### config.mk
export PLATFORM = ihp-sg13g2
export DESIGN_NAME = run_control
export DESIGN_NICKNAME = d
export VERILOG_FILES = /design/src/rtl/run_control.sv
export SDC_FILE = /design/constraint.sdc
export NUM_CORES = 1
export LEC_CHECK = 0
export ABC_AREA = 1
export BUFFER_PORTS_ARGS = -buffer_cell sg13g2_buf_2
export CAP_MARGIN = 25
export CELL_PAD_IN_SITES_DETAIL_PLACEMENT = 1
export CELL_PAD_IN_SITES_GLOBAL_PLACEMENT = 2
export CORE_MARGIN = 24
export CORE_UTILIZATION = 33
export CTS_CLUSTER_DIAMETER = 60
export DETAILED_ROUTE_END_ITERATION = 16
export GPL_ROUTABILITY_DRIVEN = 0
export PLACE_DENSITY_LB_ADDON = 0.1
export SYNTH_ARGS = -nofsm -noshare
export SYNTH_HDL_FRONTEND = slang
export SYNTH_SLANG_ARGS = --single-unit
### constraint.sdc
create_clock -name i_oszClk -period 2.02 [get_ports i_oszClk]
set_input_delay 0 -clock i_oszClk [delete_from_list [all_inputs] [get_ports i_oszClk]]
set_output_delay 0 -clock i_oszClk [all_outputs]
set_load 0.05 [all_outputs]
### src/rtl/run_control.sv
// Run/step sequencer: turns front-panel controls into the datapath clock-enable.
// Define RUN_CONTROL_BREAKPOINT_EN to build the PC breakpoint comparator.
module run_control #(
    parameter int DEBOUNCE_CYCLES = 50000,
    parameter int ADDR_W          = 16
) (
    input  logic              i_oszClk,
    input  logic              i_nReset,
    input  logic              i_btnStep,
    input  logic              i_swInstrNCycle,
    input  logic              i_swStepNRun,
    input  logic              i_swEnableBreakpoint,
    input  logic [ADDR_W-1:0] i_breakpointAddress,
    input  logic [ADDR_W-1:0] i_pc,
    input  logic              i_instrDone,
    output logic              o_cpuClkEn,
    output logic              o_halted,
    output logic              o_breakpointHit,
    output logic [1:0]        o_state,
    output logic [15:0]       o_instrCount
);

    localparam int CNT_W = $clog2(DEBOUNCE_CYCLES + 1);
    localparam logic [CNT_W-1:0] CNT_LAST = CNT_W'(DEBOUNCE_CYCLES - 1);

    localparam logic [1:0] S_HALT       = 2'b00;
    localparam logic [1:0] S_RUN        = 2'b01;
    localparam logic [1:0] S_STEP_CYCLE = 2'b10;
    localparam logic [1:0] S_STEP_INSTR = 2'b11;

    logic [1:0]       btnSync_q, instrSync_q, stepSync_q, bpSync_q;
    logic [CNT_W-1:0] dbCnt_q;
    logic             btnDb_q, btnDbDly_q;
    logic [1:0]       state_q, state_d;
    logic             hit_q, hit_d;
    logic [15:0]      instrCnt_q;
    logic             stepReq, bpMatch;

    always_ff @(posedge i_oszClk or negedge i_nReset) begin
        if (!i_nReset) begin
            btnSync_q   <= '0;
            instrSync_q <= '0;
            stepSync_q  <= '0;
            bpSync_q    <= '0;
        end else begin
            btnSync_q   <= {btnSync_q[0], i_btnStep};
            instrSync_q <= {instrSync_q[0], i_swInstrNCycle};
            stepSync_q  <= {stepSync_q[0], i_swStepNRun};
            bpSync_q    <= {bpSync_q[0], i_swEnableBreakpoint};
        end
    end

    // Counter restarts whenever the synced level falls back to the accepted one.
    always_ff @(posedge i_oszClk or negedge i_nReset) begin
        if (!i_nReset) begin
            dbCnt_q    <= '0;
            btnDb_q    <= 1'b0;
            btnDbDly_q <= 1'b0;
        end else begin
            btnDbDly_q <= btnDb_q;
            if (btnSync_q[1] == btnDb_q) begin
                dbCnt_q <= '0;
            end else if (dbCnt_q == CNT_LAST) begin
                dbCnt_q <= '0;
                btnDb_q <= btnSync_q[1];
            end else begin
                dbCnt_q <= dbCnt_q + 1'b1;
            end
        end
    end

    assign stepReq    = btnDb_q & ~btnDbDly_q;
    assign o_cpuClkEn = (state_q != S_HALT);
    assign o_halted   = (state_q == S_HALT);
    assign o_state    = state_q;

`ifdef RUN_CONTROL_BREAKPOINT_EN
    assign bpMatch = bpSync_q[1] & i_instrDone & o_cpuClkEn
                   & (i_pc == i_breakpointAddress);

    always_ff @(posedge i_oszClk or negedge i_nReset) begin
        if (!i_nReset) hit_q <= 1'b0;
        else           hit_q <= hit_d;
    end
`else
    logic unused_bp;
    assign unused_bp = &{1'b0, bpSync_q, i_breakpointAddress, i_pc, hit_d};
    assign bpMatch   = 1'b0;
    assign hit_q     = 1'b0;
`endif

    assign o_breakpointHit = hit_q;

    always_comb begin
        state_d = state_q;
        hit_d   = hit_q;
        case (state_q)
            S_HALT: begin
                if (stepSync_q[1]) begin
                    if (stepReq) begin
                        state_d = instrSync_q[1] ? S_STEP_INSTR : S_STEP_CYCLE;
                        hit_d   = 1'b0;
                    end
                end else if (!hit_q) begin
                    state_d = S_RUN;
                end else if (stepReq) begin
                    state_d = S_RUN;
                    hit_d   = 1'b0;
                end
            end
            S_RUN: begin
                if (bpMatch) begin
                    state_d = S_HALT;
                    hit_d   = 1'b1;
                end else if (stepSync_q[1]) begin
                    state_d = S_HALT;
                end
            end
            S_STEP_CYCLE: state_d = S_HALT;
            S_STEP_INSTR: begin
                if (bpMatch)     hit_d   = 1'b1;
                if (i_instrDone) state_d = S_HALT;
            end
            default: state_d = S_HALT;
        endcase
    end

    always_ff @(posedge i_oszClk or negedge i_nReset) begin
        if (!i_nReset) begin
            state_q    <= S_HALT;
            instrCnt_q <= '0;
        end else begin
            state_q <= state_d;
            if (o_cpuClkEn && i_instrDone) instrCnt_q <= instrCnt_q + 16'd1;
        end
    end

    assign o_instrCount = instrCnt_q;

endmodule

==> flow_summary_export.csv, run 1 <==
group,metric,value,unit
status,run_status,"finished, final reports clean",
timing,clock-skew-final,3.06,ps
grt,grt_pass1_wl,8520,um
setup_path,regToRegSetupSlack,300,ps
pwr,vdd_drop_max,7.21,mV
timing,final_period_utilization,85.0,%
timing,setup_violations,0,
grt,grt-busiest-layer,"Metal2",
pwr,power_density,491,nW/um2
floorplanning,die_height,146,um
final_layout,fin_nets,257,
cts,maximum_count_of_clock_buffers_along_a_single_path,2,
min_path,hp-class,"input pin to flop",
yosys,yosys.cell_types.count,24,
final_layout,layout.cells.most_common_list,"sg13g2_dfrbpq_1, sg13g2_inv_1, sg13g2_nor2_1, sg13g2_buf_2, sg13g2_nor3_1",
setup_path,dominant_cell_type_by_count_on_the_critical_path,"sg13g2_nand2_1",
setup_path,timing.setup.critical_path_class,"flop to flop",
cts,cts.htree.levels,3,
routing,post_drt_wl_per_cell,22.9,um
grt,grt_max_degree,9,
yosys,ys_top_cells_by_area,"sg13g2_dfrbpq_1, sg13g2_nor2_1, sg13g2_nor3_1, sg13g2_inv_1, sg13g2_nand2_1",
yosys,synth_top_cell_area_share,64.8,%
setup_path,cp_data_arrival_time,1830,ps
routing,detail_route.vias_per_cell,5.45,
grt,grt_use_metal4,0,%
timing,rsz0062_at_grt,"no",
grt,gr-usage-metal2,9.20,%
routing,drt-pass1-iter-count,4,
grt,antenna_found_initial,0,
timing,final-hold-violation-count,0,
floorplanning,num_rows,25,
grt,number_of_global_route_vias_before_repair,1368,
yosys,yosys_warnings,1,
final_layout,final_layout_size_suffix_gt1_share,19.4,%
floorplanning,design.die.area,21400,um2
final_layout,relative_area_change_from_synthesis_to_final_layout,16.5,%
cts,cts_num_sinks,42,
yosys,netlist_area_pre_place,3180,um2
yosys,synth_area_leader_cell,"sg13g2_dfrbpq_1",
cts,cts.root.buffer_cell,"sg13g2_buf_4",
grt,track_usage,3.60,%
grt,grt.overflow.total,0,
routing,drc,0,
floorplanning,core_region_area,9250,um2
place,dpl-instance-area,3450,um2
run,max_cap_violations,0,
timing,worst_slew_pin_tran,228,ps
setup_path,critical_path.top_delay_family,"simple AND/OR/NAND/NOR gates",
cts,cts_made_buffers,9,
routing,starting_drc_count_in_detailed_routing,53,
yosys,mappedNetlistNets,209,
setup_path,path_buf_inv,1,
yosys,synth.ff_latch_count,42,
yosys,postSynthCellCount,170,
floorplanning,io-pin-count,60,
timing,timing_max_transition_violations_final,0,
final_layout,postLayoutCoreUtil,40.0,%
timing,max_fanout_violation_count,0,
setup_path,path_max_fanout,4,
cts,tritoncts,"built",
routing,num_vias,1209,
yosys,synth_area_per_cell,18.7,um2
place,detailed_place_hpwl,3960,um
routing,final_antenna_net_count,0,
setup_path,critPathLaunchType,"flop",
final_layout,number_of_fillers_in_the_final_layout,649,
pwr,leakagePower,340,nW
grt,grt_use_metal3,5.62,%
setup_path,worst_ep_required_time,2130,ps
floorplanning,chipWidth,146,um
yosys,yosysSeqAreaShare,64.8,%
final_layout,commonest_non_fill_non_tap_cell_in_the_layout,"sg13g2_dfrbpq_1",
timing,fmax,583,MHz
final_layout,num_antenna_cells,0,
place,io_buffers,25,
timing,setup-tns-final,0,ps
timing,final_period_minus_worst_setup_slack,1720,ps
cts,clock_pin_slew_reported_for_the_worst_setup_and_hold_paths_after_clock_tree_synthesis,40,ps
setup_path,critPathSlowestCell,"sg13g2_dfrbpq_1",
setup_path,cp_slowest_stage_delay,210,ps
floorplanning,initial_core_util,34.3,%
timing,relSlewSlack,90.9,%
floorplanning,tapCellCount,0,
routing,postRouteWirelength,5090,um
setup_path,end_kind,"flop",
final_layout,design_area,3700,um2
cts,clock_latency,220,ps
setup_path,cp_cell_sequence,"nand2_1 > nor2b_2 > nand2_1 > nor2b_1 > nand2_1 > nor2b_1 > nand2_1 > nor2_1 > nand2_1 > inv_1 > nand2_2 > nor3_2 > nand3_1 > nand2_1 > nor2_1",
-- cell usage after synthesis --
cell and number:
sg13g2_nor2b_1 6, sg13g2_inv_1 24, sg13g2_nand2_2 1, sg13g2_nor2b_2 2
sg13g2_tielo 1, sg13g2_nor3_1 17, sg13g2_and2_1 1, sg13g2_nor2_2 1
sg13g2_mux2_1 1, sg13g2_a21o_1 1, sg13g2_dfrbpq_1 42, sg13g2_nand3_1 6
sg13g2_xnor2_1 6, sg13g2_o21ai_1 2, sg13g2_buf_1 1, sg13g2_a21oi_1 4
sg13g2_a22oi_1 1, sg13g2_nand4_1 1, sg13g2_nand2_1 14, sg13g2_xor2_1 5
sg13g2_nand2b_1 2, sg13g2_nor2_1 25, sg13g2_nor4_1 2, sg13g2_nor3_2 4
-- stage by stage --
stage | std cells | total power, mW | worst slack [ps] | hold slack, ps
floorplan | 170 | 1.39 | 219 | 32.2
global placement | 202 | 1.47 | 330 | 91.8
detailed placement | 202 | 1.47 | 235 | 94.4
CTS | 221 | 1.84 | 212 | 22.4
global route | 222 | 1.89 | 43.0 | 27.1
finish | 222 | 1.82 | 304 | 37.3
-- state kept, by name, summed over array words and instances, names as in the netlist --
register	count
dbCnt_q	16
instrSync_q	2
btnDbDly_q	1
btnDb_q	1
o_state	2
stepSync_q	2
btnSync_q	2
o_instrCount	16
-- area by class of cell --
class                           count  area [um2]  area share, %
Sequential cell                    42        2060           55.6
Multi-Input combinational cell    102         985           26.6
Timing Repair Buffer               38         357           9.66
Clock buffer                        9         131           3.53
Inverter                           24         131           3.53
Clock inverter                      6        32.7          0.882
Tie cell                            1        7.26          0.196
-- metal layers --
layer / wire (um) / up-vias
Metal5: 0 / -
Metal3: 2240 / 4
Metal1: - / 670
Metal2: 2820 / 535
Metal4: 29 / 0
-- logic make-up after synthesis --
kind of cell,count (synthesis),share of synthesized area [%]
AND/OR/NAND/NOR,82,22.6
buffers and inverters,25,4.34
AO/OA/AOI/OAI,8,2.45
other,1,0.228
XOR/XNOR,11,5.03
flip-flops,42,64.8
multiplexers,1,0.571
-- power breakdown --
group,total (mW),internal [mW],switching (mW)
clock,0.359,0.173,0.186
sequential,1.23,1.20,0.0323
combinational,0.227,0.0731,0.154
-- final timing paths --
kind	to	depth (start not counted)	startpoint
max in group asynchronous	btnSync_q[1]	5	i_nReset
min in group asynchronous	o_instrCount[15]	2	i_nReset
max	dbCnt_q[15]	15	dbCnt_q[0]
min	o_instrCount[0]	3	i_instrDone
max reg2reg	dbCnt_q[15]	15	dbCnt_q[0]
min reg2reg	stepSync_q[1]	0	stepSync_q[0]
-- timing repair --
| item | 4_1_cts | 5_1_grt |
|---|---|---|
| resized for setup | 0 | 1 |
| endpoints found under the hold margin | 7 | 0 |
| setup buffers | 0 | 1 |
| hold buffers | 4 | 0 |
| endpoints found under the setup margin | 0 | 2 |
-- tightest hold or removal path, stage by stage --
cell and delay (ps):
sg13g2_buf_2 60, sg13g2_nor2b_2 100, sg13g2_xor2_1 60
Power figures use the tool's default switching activity.
==> run 2, diff against run 1 <==
--- a/config.mk
+++ b/config.mk
@@ -5,13 +5,13 @@
 export SDC_FILE = /design/constraint.sdc
 export NUM_CORES = 1
 export LEC_CHECK = 0
-export ABC_AREA = 1
+export ABC_AREA = 0
 export BUFFER_PORTS_ARGS = -buffer_cell sg13g2_buf_2
 export CAP_MARGIN = 25
 export CELL_PAD_IN_SITES_DETAIL_PLACEMENT = 1
 export CELL_PAD_IN_SITES_GLOBAL_PLACEMENT = 2
 export CORE_MARGIN = 24
-export CORE_UTILIZATION = 33
+export CORE_UTILIZATION = 31
 export CTS_CLUSTER_DIAMETER = 60
 export DETAILED_ROUTE_END_ITERATION = 16
 export GPL_ROUTABILITY_DRIVEN = 0
==> constraint.sdc (replaced) <==
create_clock -name i_oszClk -period 1.5 [get_ports i_oszClk]
set_input_delay 0 -clock i_oszClk [delete_from_list [all_inputs] [get_ports i_oszClk]]
set_output_delay 0 -clock i_oszClk [all_outputs]
set_load 0.05 [all_outputs]
==> flow_summary_export.csv, run 2 <==
group,metric,value,unit
status,run_status,"finished, final reports clean",
cts,clock_pin_slew_reported_for_the_worst_setup_and_hold_paths_after_clock_tree_synthesis,40,ps
yosys,postSynthCellCount,159,
timing,setup-tns-final,0,ps
routing,starting_drc_count_in_detailed_routing,58,
cts,clock_latency,240,ps
cts,cts_made_buffers,9,
grt,number_of_global_route_vias_before_repair,1426,
setup_path,critPathSlowestCell,"sg13g2_nor4_2",
floorplanning,die_height,151,um
grt,grt.overflow.total,0,
yosys,combinational_family_with_the_most_area_after_synthesis,"simple AND/OR/NAND/NOR gates",
floorplanning,num_rows,26,
yosys,dominantRegCellSynth,"sg13g2_dfrbpq_1",
yosys,yosys.cell_types.count,25,
final_layout,layout.cells.most_common_list,"sg13g2_dfrbpq_1, sg13g2_xnor2_1, sg13g2_buf_2",
timing,timing_max_transition_violations_final,0,
yosys,synthXorXnorAreaFrac,14.2,%
final_layout,final_layout_size_suffix_gt1_share,17.0,%
yosys,yosysMostFrequentCell,"sg13g2_dfrbpq_1",
timing,fmax,812,MHz
final_layout,num_antenna_cells,0,
grt,grt_max_degree,9,
yosys,synthMuxAreaShare,0.553,%
grt,track_usage,3.74,%
timing,max_fanout_violation_count,0,
yosys,synth_area_leader_cell,"sg13g2_dfrbpq_1",
cts,cts_num_sinks,42,
yosys,yosys_warnings,1,
routing,detailroute.wirelength.metal3,2480,um
pwr,power_density,658,nW/um2
routing,detail_route.vias_per_cell,5.91,
final_layout,fin_nets,247,
setup_path,end_kind,"flop",
grt,grt_pass1_wl,9120,um
floorplanning,chipWidth,151,um
cts,cts.root.buffer_cell,"sg13g2_buf_4",
timing,rsz0062_at_grt,"no",
setup_path,worst_ep_required_time,1620,ps
setup_path,critPathLaunch,"o_instrCount[2]",
timing,final_period_utilization,82.1,%
routing,post_drt_wl_per_cell,26.3,um
cts,cts_resized,0,
setup_path,path_max_fanout,7,
setup_path,cp_cell_sequence,"nand4_1 > nor4_2 > nand4_1 > xnor2_1",
place,detailed_place_hpwl,4140,um
grt,antenna_found_initial,0,
pwr,vdd_drop_max,4.88,mV
yosys,synth_top_cell_area_share,62.8,%
floorplanning,core_region_area,10100,um2
floorplanning,design.die.area,22800,um2
place,io_buffers,25,
routing,drt-pass1-iter-count,4,
yosys,ys_top_cells_by_area,"sg13g2_dfrbpq_1, sg13g2_xnor2_1, sg13g2_nor2_1, sg13g2_xor2_1, sg13g2_nand4_1",
routing,drc,0,
pwr,leakagePower,392,nW
setup_path,critPathLaunchType,"flop",
timing,worst_slew_pin_tran,375,ps
yosys,yosysSeqAreaShare,62.8,%
timing,clock-skew-final,3.51,ps
timing,final_period_minus_worst_setup_slack,1230,ps
yosys,netlist_area_pre_place,3280,um2
yosys,synth_area_per_cell,20.6,um2
cts,maximum_count_of_clock_buffers_along_a_single_path,2,
timing,whs,202,ps
run,max_cap_violations,0,
routing,postRouteWirelength,5580,um
final_layout,commonest_non_fill_non_tap_cell_in_the_layout,"sg13g2_dfrbpq_1",
timing,relSlewSlack,85.0,%
setup_path,regToRegSetupSlack,270,ps
routing,final_antenna_net_count,0,
final_layout,relative_area_change_from_synthesis_to_final_layout,16.1,%
yosys,area_fraction_in_compound_gates_after_synthesis,1.22,%
yosys,synth-simple-area-share,19.2,%
floorplanning,initial_core_util,32.5,%
routing,routed-wl-metal4,5,um
floorplanning,io-pin-count,60,
cts,cts.htree.levels,3,
min_path,hp-class,"flop to flop",
yosys,synth.top_cells.by_count,"sg13g2_dfrbpq_1, sg13g2_xnor2_1, sg13g2_nor2_1",
cts,tritoncts,"built",
setup_path,worstReg2RegStart,"o_instrCount[2]",
setup_path,cp_data_arrival_time,1350,ps
timing,setup_violations,0,
routing,routedLengthmetal2,3090,um
setup_path,dominant_cell_type_by_count_on_the_critical_path,"sg13g2_nand4_1",
floorplanning,tapCellCount,0,
min_path,timing.hold.worst.start,"stepSync_q[0]",
setup_path,timing.setup.critical_path_class,"flop to flop",
setup_path,cp_slowest_stage_delay,370,ps
yosys,mappedNetlistNets,198,
timing,final-hold-violation-count,0,
routing,num_vias,1253,
yosys,synth.ff_latch_count,42,
==> run 2: cell count changes in the layout (fill, tap and decap cells not counted), sizes merged, moves of 7 or more <==
cell,previous run,this run
nor3,21,6
xnor2,6,25
nor2b,8,0
nand4,1,9
nor2,26,19
inv,30,13
==> run 2: repair_timing <==
action / in CTS / in global routing
hold buffers: 5 / 0
setup endpoints to repair: 0 / 0
setup buffers: 0 / 0
endpoints found under the hold margin: 8 / 0
==> run 2: area by class of cell <==
| class | count | area, um2 |
|---|---|---|
| Sequential cell | 42 | 2060 |
| Multi-Input combinational cell | 106 | 1150 |
| Fill cell | 696 | 6290 |
| Timing Repair Buffer | 41 | 388 |
| Clock buffer | 9 | 131 |
| Tie cell | 1 | 7.26 |
| Clock inverter | 6 | 32.7 |
| Inverter | 7 | 38.1 |
==> run 2: per-stage QoR <==
stage               total power, mW  utilization [%]  area (um2)  setup slack (ps)  instances
floorplan                      1.90                -        3280               265        159
global placement               2.01             35.3        3560               301        192
detailed placement             2.02             35.3        3560               274        192
CTS                            2.53             37.7        3810               255        212
global route                   2.61             37.7        3810               139        212
finish                         2.50             37.7        3810               268        212
==> run 2: cells by family (layout without fill, tap and decap cells) <==
group	count (synthesis)	after routing
AND/OR/NAND/NOR	69	69
multiplexers	1	1
buffers and inverters	10	63
XOR/XNOR	32	32
other	1	1
AO/OA/AOI/OAI	4	4
flip-flops	42	42
==> run 2: power breakdown <==
group          internal, mW  switching, mW  total, mW
registers              1.63         0.0641       1.69
logic                0.0964          0.217      0.313
clock network         0.232          0.264      0.497
==> run 2: metal layers <==
metal	up-vias	part of all wire (%)	GRT usage [%]
Metal1	670	-	-
Metal5	-	0	0
Metal2	581	55	9.91
Metal4	0	0.090	0
Metal3	2	45	5.55
==> run 2: path summary, 6_finish.rpt <==
| path | endpoint | cells after the start |
|---|---|---|
| max in group asynchronous | instrSync_q[1] | 4 |
| worst min-delay path | stepSync_q[1] | 0 |
| min in group asynchronous | dbCnt_q[8] | 2 |
| worst max-delay path | o_instrCount[14] | 4 |
| worst max register to register | o_instrCount[14] | 4 |
| worst min register to register | stepSync_q[1] | 0 |
==> run 2: critical path: cells and delay by family (launching register included) <==
| family | cells | cell delay [ps] |
|---|---|---|
| AND/OR/NAND/NOR | 3 | 770 |
| XOR/XNOR | 1 | 110 |
| flip-flops | 1 | 240 |
==> run 3, diff against run 2 <==
--- a/config.mk
+++ b/config.mk
@@ -11,7 +11,7 @@
 export CELL_PAD_IN_SITES_DETAIL_PLACEMENT = 1
 export CELL_PAD_IN_SITES_GLOBAL_PLACEMENT = 2
 export CORE_MARGIN = 24
-export CORE_UTILIZATION = 31
+export CORE_UTILIZATION = 34
 export CTS_CLUSTER_DIAMETER = 60
 export DETAILED_ROUTE_END_ITERATION = 16
 export GPL_ROUTABILITY_DRIVEN = 0
==> constraint.sdc (replaced) <==
create_clock -name i_oszClk -period 1.2 [get_ports i_oszClk]
set_input_delay 0 -clock i_oszClk [delete_from_list [all_inputs] [get_ports i_oszClk]]
set_output_delay 0 -clock i_oszClk [all_outputs]
set_load 0.05 [all_outputs]
==> flow_summary_export.csv, run 3 (synthesized netlist as in run 2, its figures left out) <==
group,metric,value,unit
floorplanning,num_rows,25,
cts,cts_made_buffers,9,
pwr,power.clock.fraction,19.9,%
final_layout,final_layout_size_suffix_gt1_share,20.7,%
setup_path,critPathSlowestCell,"sg13g2_dfrbpq_1",
floorplanning,core_region_area,9250,um2
grt,grt.overflow.total,0,
routing,post_drt_wl_per_cell,26.6,um
final_layout,layout.cells.most_common_list,"sg13g2_dfrbpq_1, sg13g2_buf_2, sg13g2_xnor2_1",
final_layout,relative_area_change_from_synthesis_to_final_layout,17.6,%
routing,final_antenna_net_count,0,
timing,timing.final.ws_setup,85.3,ps
timing,timing_max_transition_violations_final,0,
routing,postRouteWirelength,5770,um
setup_path,timing.setup.critical_path_class,"flop to flop",
setup_path,cp_data_arrival_time,1240,ps
status,run_status,"finished, final reports clean",
final_layout,multi_input_area,1150,um2
grt,antenna_found_initial,0,
pwr,swShare,21.8,%
cts,cts_num_sinks,42,
cts,clock_pin_slew_reported_for_the_worst_setup_and_hold_paths_after_clock_tree_synthesis,50,ps
timing,rsz0062_at_grt,"no",
pwr,power_density,817,nW/um2
pwr,leakagePower,336,nW
timing,final_period_minus_worst_setup_slack,1110,ps
setup_path,path_max_fanout,7,
final_layout,register_area,2070,um2
pwr,power.sequential.fraction,67.6,%
setup_path,path_buf_inv,2,
place,detailed_place_hpwl,4310,um
floorplanning,design.die.area,21400,um2
timing,final_period_utilization,92.9,%
cts,cts.htree.levels,3,
floorplanning,initial_core_util,35.4,%
setup_path,reg2regPathDepth,6,
floorplanning,die_height,146,um
timing,max_fanout_violation_count,0,
final_layout,commonest_non_fill_non_tap_cell_in_the_layout,"sg13g2_dfrbpq_1",
cts,maximum_count_of_clock_buffers_along_a_single_path,2,
grt,grt_max_degree,9,
run,max_cap_violations,0,
cts,clock_latency,230,ps
final_layout,fin_nets,252,
place,io_buffers,25,
setup_path,worst_ep_required_time,1320,ps
timing,final-hold-violation-count,0,
timing,worst_slew_pin_tran,270,ps
timing,setup_violations,0,
setup_path,cp_cell_sequence,"nand4_1 > buf_2 > buf_1 > nor3_1 > xnor2_1 > nor2_1",
routing,detail_route.vias_per_cell,5.81,
floorplanning,io-pin-count,60,
setup_path,critical_path.top_delay_family,"simple AND/OR/NAND/NOR gates",
pwr,comb_power_share,12.6,%
cts,cts.root.buffer_cell,"sg13g2_buf_4",
floorplanning,tapCellCount,0,
grt,grt_use_metal4,0,%
floorplanning,chipWidth,146,um
timing,clock-skew-final,7.53,ps
routing,num_vias,1261,
routing,drc,0,
final_layout,num_antenna_cells,0,
cts,tritoncts,"built",
final_layout,number_of_fillers_in_the_final_layout,631,
pwr,power.net_switching,0.687,mW
timing,relSlewSlack,89.2,%
place,place_worst_setup_slack,57.3,ps
min_path,hp-class,"input pin to async pin",
grt,number_of_global_route_vias_before_repair,1412,
grt,grt_pass1_wl,9420,um
setup_path,critical_path_cell_count,6,
pwr,vdd_drop_max,5.68,mV
pwr,internal-power,2.46,mW
timing,fmax,897,MHz
routing,drt-pass1-iter-count,4,
grt,grt-busiest-layer,"Metal2",
grt,gr-usage-metal2,10.9,%
routing,starting_drc_count_in_detailed_routing,42,
grt,track_usage,4.06,%
timing,setup-tns-final,0,ps
grt,grt_use_metal3,5.92,%
setup_path,critPathLaunchType,"flop",
setup_path,cp_slowest_stage_delay,230,ps
setup_path,end_kind,"flop",
==> run 3: layer usage <==
metal | vias to the layer above | wire length, um
Metal1 | 682 | -
Metal2 | 571 | 3320
Metal3 | 8 | 2440
Metal4 | 0 | 10
Metal5 | - | 0
==> run 3: cell type report <==
class	count	share of cell area, %
clock buffers	9	3.39
clock inverters	6	0.847
inverters	7	0.988
multi-input cells	106	29.9
flip-flops and latches	42	53.6
tie cells	1	0.188
repair buffers	46	11.1
==> run 3: repair_timing <==
action,CTS,global route
resized for setup,0,2
hold buffers,4,0
setup buffers,0,1
endpoints found under the hold margin,5,0
setup endpoints to repair,0,4
==> run 3: final timing paths <==
kind                                 from        endpoint  slack, ps
hold / removal                   i_nReset      dbCnt_q[0]         30
setup / recovery               dbCnt_q[2]      dbCnt_q[9]         90
max in group asynchronous        i_nReset     dbCnt_q[14]        790
setup reg to reg               dbCnt_q[2]      dbCnt_q[9]         90
min in group i_oszClk      instrSync_q[0]  instrSync_q[1]        190
hold reg to reg            instrSync_q[0]  instrSync_q[1]        190
==> run 3: power by group through the flow <==
stage	clock, mW	sequential, mW	combinational (mW)
2_1_floorplan	0	2.30	0.0934
3_3_place_gp	0	2.14	0.389
3_5_place_dp	0	2.15	0.397
4_1_cts	0.655	2.13	0.405
5_1_grt	0.708	2.14	0.425
6_report	0.626	2.13	0.396
==> run 3: worst reg2reg max path, delay by kind of cell, from the launching register on <==
kind | cells | stage delay, ps
AND/OR/NAND/NOR | 3 | 380
buffers and inverters | 2 | 260
flip-flops | 1 | 230
XOR/XNOR | 1 | 140
==> run 3: through the flow <==
stage	instance area, um2	std cells	utilization [%]	total power [mW]	hold WS [ps]
2_1_floorplan	3290	159	-	2.39	32.2
3_3_place_gp	3610	197	39.0	2.53	90.9
3_5_place_dp	3610	197	39.0	2.55	92.5
4_1_cts	3840	216	41.5	3.19	28.3
5_1_grt	3860	217	41.7	3.27	25.0
6_report	3860	217	41.7	3.15	26.6
